[src/rtl/mac_pkg.sv]
// mac_pkg: shared state type and framing/CRC constants
// for the MAC receive path.
package mac_pkg;

  typedef enum logic [2:0] {
    S_IDLE,
    S_PREAMBLE,
    S_DATA,
    S_TRUNC,
    S_DROP
  } rx_state_t;

  localparam logic [7:0]  PREAMBLE_BYTE = 8'h55;
  localparam logic [7:0]  SFD_BYTE      = 8'hD5;
  localparam logic [31:0] CRC_POLY      = 32'hEDB88320;
  localparam logic [31:0] CRC_RESIDUE   = 32'hDEBB20E3;
  localparam logic [31:0] CRC_INIT      = 32'hFFFFFFFF;

endpackage

[src/rtl/mac_crc32_d8.sv]
// mac_crc32_d8: combinational CRC32 (reflected, LSB first)
// next-state for one data byte.
module mac_crc32_d8
  import mac_pkg::*;
(
  input  logic [31:0] crc,
  input  logic [7:0]  data,
  output logic [31:0] next_crc
);

  logic [31:0] c;

  always_comb begin
    c = crc;
    for (int i = 0; i < 8; i++) begin
      if (c[0] ^ data[i])
        c = (c >> 1) ^ CRC_POLY;
      else
        c = c >> 1;
    end
    next_crc = c;
  end

endmodule

[src/rtl/mac_rx_frame.sv]
// mac_rx_frame: strips preamble/SFD/FCS, flags bad frames, counts.
// CRC32 check is built only when MAC_RX_CRC_CHECK_EN is defined.
module mac_rx_frame
  import mac_pkg::*;
#(
  parameter int MIN_FRAME_LEN = 64,
  parameter int MAX_FRAME_LEN = 1518
) (
  input  logic        sys_clk,
  input  logic        sys_rstn,
  input  logic [7:0]  phy_rxd_in,
  input  logic        phy_rvalid_in,
  output logic        phy_rready_out,
  input  logic        phy_rerr_in,
  output logic [7:0]  mac_rdata_out,
  output logic        mac_rvalid_out,
  input  logic        mac_rready_in,
  output logic        mac_rlast_out,
  output logic        mac_ruser_out,
  output logic [15:0] good_cnt_out,
  output logic [15:0] bad_cnt_out
);

  rx_state_t state_q, state_d;

  logic            rdy_q;
  logic [4:0][7:0] dl_q;
  logic [15:0]     cnt_q;
  logic            bad_q;
  logic            pend_q;
  logic [7:0]      pend_data_q;
  logic            pend_user_q;

  logic start, push, emit, emit_last, last_user;
  logic inc_good, inc_bad;
  logic full, runt, crc_bad, frame_bad, free;

  assign full      = cnt_q >= 16'd5;
  assign runt      = cnt_q < 16'(MIN_FRAME_LEN);
  assign frame_bad = bad_q | runt | crc_bad;
  assign free      = ~mac_rvalid_out | mac_rready_in;

  assign phy_rready_out = rdy_q;

`ifdef MAC_RX_CRC_CHECK_EN
  logic [31:0] crc_q, crc_d;

  mac_crc32_d8 u_crc (
    .crc      (crc_q),
    .data     (phy_rxd_in),
    .next_crc (crc_d)
  );

  always_ff @(posedge sys_clk or negedge sys_rstn) begin
    if (!sys_rstn)
      crc_q <= CRC_INIT;
    else if (start)
      crc_q <= CRC_INIT;
    else if (push)
      crc_q <= crc_d;
  end

  assign crc_bad = crc_q != CRC_RESIDUE;
`else
  assign crc_bad = 1'b0;
`endif

  always_ff @(posedge sys_clk or negedge sys_rstn) begin
    if (!sys_rstn)
      state_q <= S_IDLE;
    else
      state_q <= state_d;
  end

  always_comb begin
    state_d   = state_q;
    start     = 1'b0;
    push      = 1'b0;
    emit      = 1'b0;
    emit_last = 1'b0;
    last_user = 1'b1;
    inc_good  = 1'b0;
    inc_bad   = 1'b0;
    unique case (state_q)
      S_IDLE: begin
        // first cycle out of reset may land mid-frame
        if (phy_rvalid_in)
          state_d = (rdy_q && phy_rxd_in == PREAMBLE_BYTE)
                  ? S_PREAMBLE : S_DROP;
      end
      S_PREAMBLE: begin
        if (!phy_rvalid_in) begin
          state_d = S_IDLE;
        end else if (phy_rxd_in == SFD_BYTE) begin
          if (pend_q) begin
            state_d = S_DROP;
            inc_bad = 1'b1;
          end else begin
            state_d = S_DATA;
            start   = 1'b1;
          end
        end else if (phy_rxd_in != PREAMBLE_BYTE) begin
          state_d = S_DROP;
        end
      end
      S_DATA: begin
        if (!phy_rvalid_in) begin
          state_d = S_IDLE;
          if (full) begin
            emit_last = 1'b1;
            last_user = frame_bad;
            inc_good  = ~frame_bad;
            inc_bad   = frame_bad;
          end else begin
            inc_bad = 1'b1;
          end
        end else if (cnt_q == 16'(MAX_FRAME_LEN)) begin
          state_d = S_TRUNC;
        end else begin
          push = 1'b1;
          emit = full;
        end
      end
      S_TRUNC: begin
        state_d   = S_DROP;
        emit_last = 1'b1;
        inc_bad   = 1'b1;
      end
      S_DROP: begin
        if (!phy_rvalid_in)
          state_d = S_IDLE;
      end
      default: state_d = S_IDLE;
    endcase
  end

  always_ff @(posedge sys_clk or negedge sys_rstn) begin
    if (!sys_rstn) begin
      rdy_q <= 1'b0;
      dl_q  <= '0;
      cnt_q <= '0;
      bad_q <= 1'b0;
    end else begin
      rdy_q <= 1'b1;
      if (start)
        cnt_q <= '0;
      else if (push) begin
        cnt_q <= cnt_q + 16'd1;
        dl_q  <= {dl_q[3:0], phy_rxd_in};
      end
      if (start)
        bad_q <= 1'b0;
      else if ((push && phy_rerr_in) || (emit && !free))
        bad_q <= 1'b1;
    end
  end

  // single output register; a blocked end-of-frame beat waits in pend_q
  always_ff @(posedge sys_clk or negedge sys_rstn) begin
    if (!sys_rstn) begin
      mac_rvalid_out <= 1'b0;
      mac_rdata_out  <= '0;
      mac_rlast_out  <= 1'b0;
      mac_ruser_out  <= 1'b0;
      pend_q         <= 1'b0;
      pend_data_q    <= '0;
      pend_user_q    <= 1'b0;
    end else if (free) begin
      if (pend_q) begin
        mac_rvalid_out <= 1'b1;
        mac_rdata_out  <= pend_data_q;
        mac_rlast_out  <= 1'b1;
        mac_ruser_out  <= pend_user_q;
        pend_q         <= 1'b0;
      end else if (emit || emit_last) begin
        mac_rvalid_out <= 1'b1;
        mac_rdata_out  <= dl_q[4];
        mac_rlast_out  <= emit_last;
        mac_ruser_out  <= emit_last & last_user;
      end else begin
        mac_rvalid_out <= 1'b0;
        mac_rlast_out  <= 1'b0;
        mac_ruser_out  <= 1'b0;
      end
    end else if (emit_last) begin
      pend_q      <= 1'b1;
      pend_data_q <= dl_q[4];
      pend_user_q <= last_user;
    end
  end

  always_ff @(posedge sys_clk or negedge sys_rstn) begin
    if (!sys_rstn) begin
      good_cnt_out <= '0;
      bad_cnt_out  <= '0;
    end else begin
      if (inc_good)
        good_cnt_out <= good_cnt_out + 16'd1;
      if (inc_bad)
        bad_cnt_out <= bad_cnt_out + 16'd1;
    end
  end

endmodule

[config.mk]
export PLATFORM = asap7
export DESIGN_NAME = mac_rx_frame
export DESIGN_NICKNAME = d
export VERILOG_FILES = /design/src/rtl/mac_pkg.sv /design/src/rtl/mac_crc32_d8.sv /design/src/rtl/mac_rx_frame.sv
export SDC_FILE = /design/constraint.sdc
export NUM_CORES = 1
export LEC_CHECK = 0
export CORE_UTILIZATION = 50
export CORNER = TC
export CTS_CLUSTER_SIZE = 14
export DETAILED_ROUTE_END_ITERATION = 8
export DONT_BUFFER_PORTS = 1
export PLACE_DENSITY = 0.65
export REMOVE_ABC_BUFFERS = 1
export SETUP_SLACK_MARGIN = 40.0
export SLEW_MARGIN = 10
export SYNTH_ARGS = -nofsm -noshare
export SYNTH_HDL_FRONTEND = slang
export SYNTH_HIERARCHICAL = 1
export SYNTH_MINIMUM_KEEP_SIZE = 0
export SYNTH_SLANG_ARGS = --single-unit
[constraint.sdc]
# times in ps, capacitances in fF
create_clock -name sys_clk -period 510 [get_ports sys_clk]
set_clock_uncertainty 15 [all_clocks]
set_input_delay 127.5 -clock sys_clk [delete_from_list [all_inputs] [get_ports sys_clk]]
set_output_delay 127.5 -clock sys_clk [all_outputs]
set_load 1 [all_outputs]
; Word level (Yosys, flattened, before mapping)
; Index checks and enable logic that the tools add are counted.
[op_classes]
add_sub_neg = 3
order_cmp = 2
eq_ne = 12
mux = 48
bitwise = 7
reduce_logical = 15
[ops]
columns = operator, count
row1 = "16-bit by 1-bit adder with 16-bit output, second input constant", 3
row2 = 1-bit two-way mux, 32
row3 = 16-bit two-way mux, 2
row4 = 3-bit two-way mux, 9
row5 = "16-bit by 11-bit equality test with 1-bit output, second input constant", 1
row6 = "16-bit by 3-bit >= comparator with 1-bit output, second input constant", 1
row7 = "16-bit by 7-bit < comparator with 1-bit output, second input constant", 1
row8 = 8-bit two-way mux, 2
row9 = 3-bit case mux with 5 select lines, 1
row10 = "8-bit by 7-bit equality test with 1-bit output, second input constant", 1
row11 = "8-bit equality test, second input constant", 1
row12 = "8-bit by 7-bit != test with 1-bit output, second input constant", 1
row13 = 2-bit nonzero test, 4
row14 = "3-bit by 2-bit equality test with 1-bit output, second input constant", 2
row15 = 2-bit AND reduction, 3
row16 = "2-bit != test, second input constant", 2
row17 = "4-bit != test, second input constant", 1
row18 = 1-bit NOT, 4
row19 = 4-bit AND reduction, 1
row20 = "3-bit by 1-bit equality test with 1-bit output, second input constant", 1
row21 = "3-bit equality test, second input constant", 1
row22 = 1-bit logical AND, 3
row23 = 3-bit logical NOT, 1
row24 = "3-bit != test, second input constant", 1
row25 = other kinds (6), 8
[totals]
regBits = 114
input_bits = 13

; Logic depth before layout (Yosys ltp)
; Gate-level depths: netlist of the first run.
[depth]
depth_word = 8
depth_mapped = 8
ltp_nobuf = 6

; Worst setup path before layout of the first run
; No wires, ideal clock.
[synth_timing]
path_type = input port to flip-flop
from = in phy_rxd_in[0]
to = reg bad_cnt_out[7]
setup_time_ps = 18.9
arrival_time_ps = 385.2
required_ps = 476.1
path_slack_ps = 90.9
cell_stages = 8
cell_sequence = INVx1 > OR4x1 > OR5x1 > OA211x2 > BUFx2 > BUFx2 > OR3x1 > XNOR2x2
[synth_between]
elab_chain_cells = 4
[synth_lines]
columns = element, line
row1 = "start, declared", mac_rx_frame.sv:11  ; input logic [7:0] phy_rxd_in,
row2 = 8-bit equality test, mac_rx_frame.sv:94  ; end else if (phy_rxd_in == SFD_BYTE) begin
row3 = 1-bit two-way mux, mac_rx_frame.sv:94
row4 = 1-bit two-way mux, mac_rx_frame.sv:92  ; if (!phy_rvalid_in) begin
row5 = 1-bit case mux with 3 select lines, mac_rx_frame.sv:84  ; unique case (state_q)
row6 = "end signal, assigned", mac_rx_frame.sv:200  ; bad_cnt_out <= bad_cnt_out + 16'd1;
row7 = "end, declared", mac_rx_frame.sv:21  ; output logic [15:0] bad_cnt_out
; Every way passes these cells.
; A chain may end at the register's enable or synchronous reset.

; Worst setup path in the final report of the first run
[layout_timing]
from = reg cnt_q[0]
to = reg cnt_q[15]
[layout_between]
elab_chain_cells = 5
word_cells_on_any_way = 8
classes_between = add/sub: 1 / eq/ne: 1 / mux: 5 / reduce/logical: 1
[layout_lines]
columns = element, line
row1 = "start, declared", mac_rx_frame.sv:28  ; logic [15:0] cnt_q;
row2 = "start signal, assigned", mac_rx_frame.sv:148  ; cnt_q <= cnt_q + 16'd1;
row3 = "parallel branches: the longest is 5 deep, another holds 16-bit by 1-bit adder with 16-bit output", n/a
; Parallel ways; which one is timed is not known. The select of a mux whose other input is x is not followed.

==> results of run 1 <==
-- state kept, by name, indices dropped and copies added, names as in the netlist, 3 cells and up --
| name | count |
|---|---|
| dl_q | 40 |
| pend_data_q | 8 |
| state_q | 3 |
| mac_rdata_out | 8 |
| bad_cnt_out | 16 |
| good_cnt_out | 16 |
| cnt_q | 16 |
-- path summary, 6_finish.rpt --
| path | end | slack (ps) | depth (start not counted) |
|---|---|---|---|
| max | cnt_q[15] | 101 | 6 |
| min | bad_cnt_out[1] | 6 | 0 |
| max reg2reg | cnt_q[15] | 101 | 6 |
| min reg2reg | dl_q[18] | 42 | 1 |
| max in group asynchronous | cnt_q[7] | 436 | 0 |
| min in group sys_clk | dl_q[5] | 33 | 1 |
-- worst reg2reg max path, delay by kind of cell (launching register included) --
family           cells  stage delay (ps)
XOR/XNOR             1               36
flip-flops           1               80
AND/OR/NAND/NOR      5              258
-- cell type report --
cell class                 count  area, um2  area share [%]
clock buffer                  23       4.51            4.97
sequential                   114       43.2            47.7
clock inverter                 7      0.554           0.611
timing repair buffer           2      0.233           0.257
tap                           92       2.68            2.96
multi-input combinational    296       31.5            34.8
inverter                      66       2.89            3.18
tie                          115       5.03            5.55
-- cell usage in the layout (no fill, tap or decap), types with 6 or more instances in the layout --
cell type and count:
TIEHIx1 115, DFFASRHQNx1 114, INVx1 66, AND2x2 48, AOI21x1 45, AO21x1 33, XNOR2x2 25, OR3x1 21
AND3x1 21, BUFx10 19, OR4x1 18, OR5x1 13, NOR2x1 13, NAND2x1 11, OAI21x1 11, OAI22x1 8
AND4x1 6
-- power breakdown --
group          internal (mW)  switching (mW)  total (mW)
clock                  0.186           0.110       0.296
sequential             0.228          0.0107       0.239
combinational         0.0169          0.0222      0.0392
-- stage by stage --
stage / cell area, um2 / setup TNS [ps] / util (%)
detailed placement: 85.6 / 0 / 55.0
finish: 90.6 / 0 / 58.3
floorplan: 82.7 / -126 / -
global placement: 85.6 / 0 / 55.0
CTS: 90.6 / 0 / 58.3
global route: 90.6 / 0 / 58.3
-- kinds of logic (layout without fill, tap and decap cells) --
family,count (synthesis),after routing,synth area share [%]
AO/OA/AOI/OAI,108,108,15.1
XOR/XNOR,30,30,6.09
buffers and inverters,85,98,5.40
other,1,115,0.0553
AND/OR/NAND/NOR,158,158,18.7
flip-flops,114,114,54.7
-- per-layer routing --
layer | vias to the layer above | part of all wire, % | track usage [%]
M7 | - | 0 | 0
M6 | 0 | 0 | 0
M5 | 0 | 2.8 | 2.20
M4 | 45 | 8.8 | 3.40
M3 | 203 | 48 | 15.1
M2 | 2657 | 40 | 17.7
M1 | 1787 | - | -
==> flow_summary.ini, run 1 <==
[power]
total_power_uw = 574
vdd.ir_drop.worst_mv = 2.08
powerDensity_nw_per_um2 = 6330
cellLeakagePower_nw = 69.8

[worst_setup_path]
critPathMaxFanout = 7
worstSetupStartpointType = register
crit_slowest_cell = DFFASRHQNx1
startpoint = cnt_q[0]
critPathArrivalTime_ps = 457
path_common_cell = OR5x1
slowest_delay_ps = 80
worst-path-buf-inv = 0
crit_type = reg -> reg
crit_family = simple AND/OR/NAND/NOR gates
r2r_start = cnt_q[0]
end_kind = register
crit_chain = OR5x1 -> OR5x1 -> OR5x1 -> OR3x1 -> XOR2x2 -> AND2x2
crit_required_ps = 558

[synth]
synth_flop_cell = DFFASRHQNx1
synth_area_leader_cell = DFFASRHQNx1
synth-seq-area-share_pct = 54.7
synth_common_cells = 114 x DFFASRHQNx1, 66 x INVx1, 48 x AND2x2, 45 x AOI21x1, 33 x AO21x1
synth_cells = 496
ys_top_cells_by_area = DFFASRHQNx1 55%, AOI21x1 6.6%, AND2x2 5.3%
synth.distinct_cells = 30
yosysMostFrequentCell = DFFASRHQNx1
yosysWarnings = 32
netlist.area_leader.share_pct = 54.7
syn_avg_cell_area_um2 = 0.159
ys_ff_latch = 114
syn_area_um2 = 79.1
async_flop_share_pct = 100

[routing]
wl_m2_um = 513
drc = 0
viasPerCell = 6.56
ant_nets = 0
wl_m3_um = 617
wl_m4_um = 112
dr_total_vias = 4692
routed_wl_um = 1280
wl_per_cell_um = 1.79
drt_pass1_iterations = 4
drt_iter0_drc = 118

[final_layout]
fin_cells = 715
area_growth_pct = 14.6
drive_gt1_share_pct = 19.3
antenna_cells = 0
num-nets-final = 625
nFillCells = 814

[clock_network]
cts_max_level = 4
cts_buffer_depth = 2
clock_sinks = 114
clk_pin_slew_ps = 14
clockRootBuffer = BUFx4
cts_made_buffers = 17
post_cts.repair.setup_buffers = 0
cts_resized = 0
hold_buffers = 0
clkLatencyLatePin_ps = 83
cts_tree = done

[placed_design]
gp_congestion = 0.549
numPortBuffers = 0
place_hpwl_um = 893
placed_cells = 685
pre_cts_ws_ps = 87.5

[timing]
drv_slew = 0
maxSlewHeadroom_pct = 51.3
final-setup-viol-count = 0
period_minus_slack_ps = 409
rsz0062_at_grt = no
timing.hold.ws_ps = 5.69
period_share_pct = 80.1
layout_setup_ws_ps = 101
tightest_slew_ps = 156
max_freq_ghz = 2.45
hold_violations = 0

[floorplanning]
io_pins = 57
die_h_um = 14.6
num_rows = 46
initial_core_util_pct = 50.8
die_w_um = 14.6
coreArea_um2 = 156
die_area_um2 = 212

[grt]
grt_pass1_vias = 4476
grt.overflow.total = 0
grt_pass1_wl_um = 2130
grt.total_usage_pct = 7.78
grt_max_degree = 115

[status]
status = completed

[run]
drv_cap = 0

[hold_path]
worstHoldPathType = in -> async
Note: power is estimated with default switching activity, not from simulation.
==> run 2, diff against run 1 <==
--- a/config.mk
+++ b/config.mk
@@ -5,6 +5,7 @@
 export SDC_FILE = /design/constraint.sdc
 export NUM_CORES = 1
 export LEC_CHECK = 0
+export ABC_AREA = 1
 export CORE_UTILIZATION = 50
 export CORNER = TC
 export CTS_CLUSTER_SIZE = 14
==> constraint.sdc (replaced) <==
# times in ps, capacitances in fF
create_clock -name sys_clk -period 378 [get_ports sys_clk]
set_clock_uncertainty 15 [all_clocks]
set_input_delay 94.5 -clock sys_clk [delete_from_list [all_inputs] [get_ports sys_clk]]
set_output_delay 94.5 -clock sys_clk [all_outputs]
set_load 1 [all_outputs]
==> run 2 against run 1 <==
  * Count of clock-buffer cells in the layout is 4 lower
  * Die area grew 14%
  * Hold slack got worse by 5.1 ps
  * Synthesized cell count rose by 29%
  * Power is 51% higher
  * Combinational power grew to 3.4 times the previous value
==> flow_summary.ini, run 2 <==
[final_layout]
largest_register_ff_count = 40
num-nets-final = 808
multi_input_area_um2 = 42.4
final_cell_mix = 115 x TIEHIx1, 114 x DFFASRHQNx1, 94 x NOR2x1, 93 x INVx1, 67 x NAND2x1
final-seq-area_um2 = 43.2
area_growth_pct = 16.4
drive_gt1_share_pct = 19.9
nFillCells = 914
largest_register = dl_q
antenna_cells = 0
layout_commonest_cell = TIEHIx1
fin_util_pct = 59.6

[power]
p_sw_share_pct = 31.5
cellLeakagePower_nw = 79.8
clock_power_share_pct = 45.7
power.internal_uw = 592
powerDensity_nw_per_um2 = 8120
total_power_uw = 865
switchingPower_uw = 272
vdd.ir_drop.worst_mv = 2.84
seqPwrFrac_pct = 38.7
power_frac_comb_pct = 15.6

[routing]
drc = 0
dr_total_vias = 5564
wl_per_cell_um = 1.63
routed_wl_um = 1470
drt_iter0_drc = 127
drt_pass1_iterations = 2
wl_m2_um = 545
viasPerCell = 6.14
wl_m4_um = 148
ant_nets = 0
wl_m3_um = 748

[timing]
period_share_pct = 87.0
layout_setup_ws_ps = 49.0
setup_tns_ps = 0
drv_slew = 0
tightest_slew_ps = 220
period_minus_slack_ps = 329
final-setup-viol-count = 0
max_freq_ghz = 3.04
rsz0062_at_grt = no
maxSlewHeadroom_pct = 31.3
timing.hold.ws_ps = 0.610
hold_violations = 0

[worst_setup_path]
worstSetupStartpointType = register
endpoint = cnt_q[13]
startpoint = cnt_q[6]
rr_endpoint = cnt_q[13]
r2r_start = cnt_q[6]
r2r_slack_ps = 49
critPathMaxFanout = 7
crit_type = reg -> reg
reg2regPathDepth = 9
crit_required_ps = 426
end_kind = register
critPathArrivalTime_ps = 377

[floorplanning]
num_rows = 49
die_h_um = 15.5
io_pins = 57
initial_core_util_pct = 51.2
die_area_um2 = 241
die_w_um = 15.5
coreArea_um2 = 179

[grt]
grt_max_degree = 115
grt.total_usage_pct = 7.73
grt_pass1_vias = 5314
grt_pass1_wl_um = 2450
grt.overflow.total = 0

[synth]
synth_flop_cell = DFFASRHQNx1
synth-seq-area-share_pct = 47.2
ys_top_cells_by_area = DFFASRHQNx1 47%, NOR2x1 9.0%, NAND2x1 6.4%
synth_cells = 640
yosysWarnings = 32
syn_avg_cell_area_um2 = 0.143
yosysMostFrequentCell = DFFASRHQNx1
synth_area_leader_cell = DFFASRHQNx1
ys_ff_latch = 114
syn_area_um2 = 91.5
netlist.area_leader.share_pct = 47.2
async_flop_share_pct = 100
synth_common_cells = 114 x DFFASRHQNx1, 95 x INVx1, 94 x NOR2x1, 67 x NAND2x1, 56 x AO21x1
synth.distinct_cells = 30

[clock_network]
cts_made_buffers = 17
cts_tree = done
cts_buffer_depth = 2
clk_pin_slew_ps = 15
clockRootBuffer = BUFx4
clkLatencyLatePin_ps = 83
clock_sinks = 114
cts_max_level = 4

[placed_design]
pre_cts_ws_ps = 29.2
gp_congestion = 0.554
numPortBuffers = 0
place_hpwl_um = 1060

[hold_path]
worstHoldPathType = in -> async

[status]
status = completed

[run]
drv_cap = 0
run 2: cell types whose count changed in the layout (fill, tap and decap cells not counted), moves of 15 or more:
cell and change:
NOR2x1 +81, NAND2x1 +56, INVx1 +27, XNOR2x2 -25, BUFx3 +24, AO21x1 +23, XOR2x2 +22, AND2x2 -18
OR4x1 -17, OR3x1 -15
run 2: per-stage QoR:
step / instance area [um2] / cells
finish: 107 / 906
global route: 107 / 906
CTS: 105 / 893
detailed placement: 99.1 / 848
global placement: 99.1 / 848
floorplan: 95.0 / 737
run 2: final cells by class:
cell class / instances / share of cell area [%]
inverter: 98 / 4.12
multi-input combinational: 410 / 39.8
timing repair buffer: 39 / 3.45
tap: 98 / 2.68
tie: 115 / 4.72
clock buffer: 19 / 3.54
sequential: 114 / 40.6
clock inverter: 13 / 1.16
run 2: worst min-delay path by stage:
stage                         start          endpoint  cells past startpoint
detailed placement  bad_cnt_out[10]   bad_cnt_out[10]                      1
global route               sys_rstn  good_cnt_out[14]                      1
floorplan           bad_cnt_out[10]   bad_cnt_out[10]                      1
finish                     sys_rstn  good_cnt_out[14]                      1
CTS                   phy_rvalid_in        state_q[0]                      3
global placement    bad_cnt_out[10]   bad_cnt_out[10]                      1
run 2: repair_timing:
action                                  CTS  global route
endpoints found under the setup margin   17            26
hold buffers                              9             0
pin swaps                                 2             3
endpoints found under the hold margin   122             0
setup buffers                             4            13
run 2: worst max-delay path, stage by stage (launching register included):
cell and delay [ps]:
DFFASRHQNx1 73, NOR2x1 18, AND2x2 25, AND2x2 23
INVx1 11, OAI21x1 39, NOR2x1 38, NAND2x1 32
NOR2x1 18, NOR2x1 14
run 2: cells by family after synthesis:
group	count (synthesis)	synth area share (%)
AO/OA/AOI/OAI	128	14.6
AND/OR/NAND/NOR	255	27.0
buffers and inverters	115	6.47
flip-flops	114	47.2
other	1	0.0478
XOR/XNOR	27	4.73
run 2: power groups by stage:
| stage | Combinational (mW) | Sequential (mW) | Clock (mW) |
|---|---|---|---|
| floorplan | 0.113 | 0.339 | 0 |
| global placement | 0.122 | 0.340 | 0 |
| detailed placement | 0.123 | 0.341 | 0 |
| CTS | 0.133 | 0.335 | 0.400 |
| global route | 0.143 | 0.336 | 0.412 |
| finish | 0.135 | 0.335 | 0.395 |
run 2: routing by layer:
layer | share of wire, % | vias up | track usage (%)
M1 | - | 2191 | -
M2 | 37 | 3071 | 17.1
M3 | 51 | 262 | 15.7
M4 | 10 | 40 | 2.89
M5 | 2.2 | 0 | 2.18
M6 | 0 | 0 | 0
M7 | 0 | - | 0
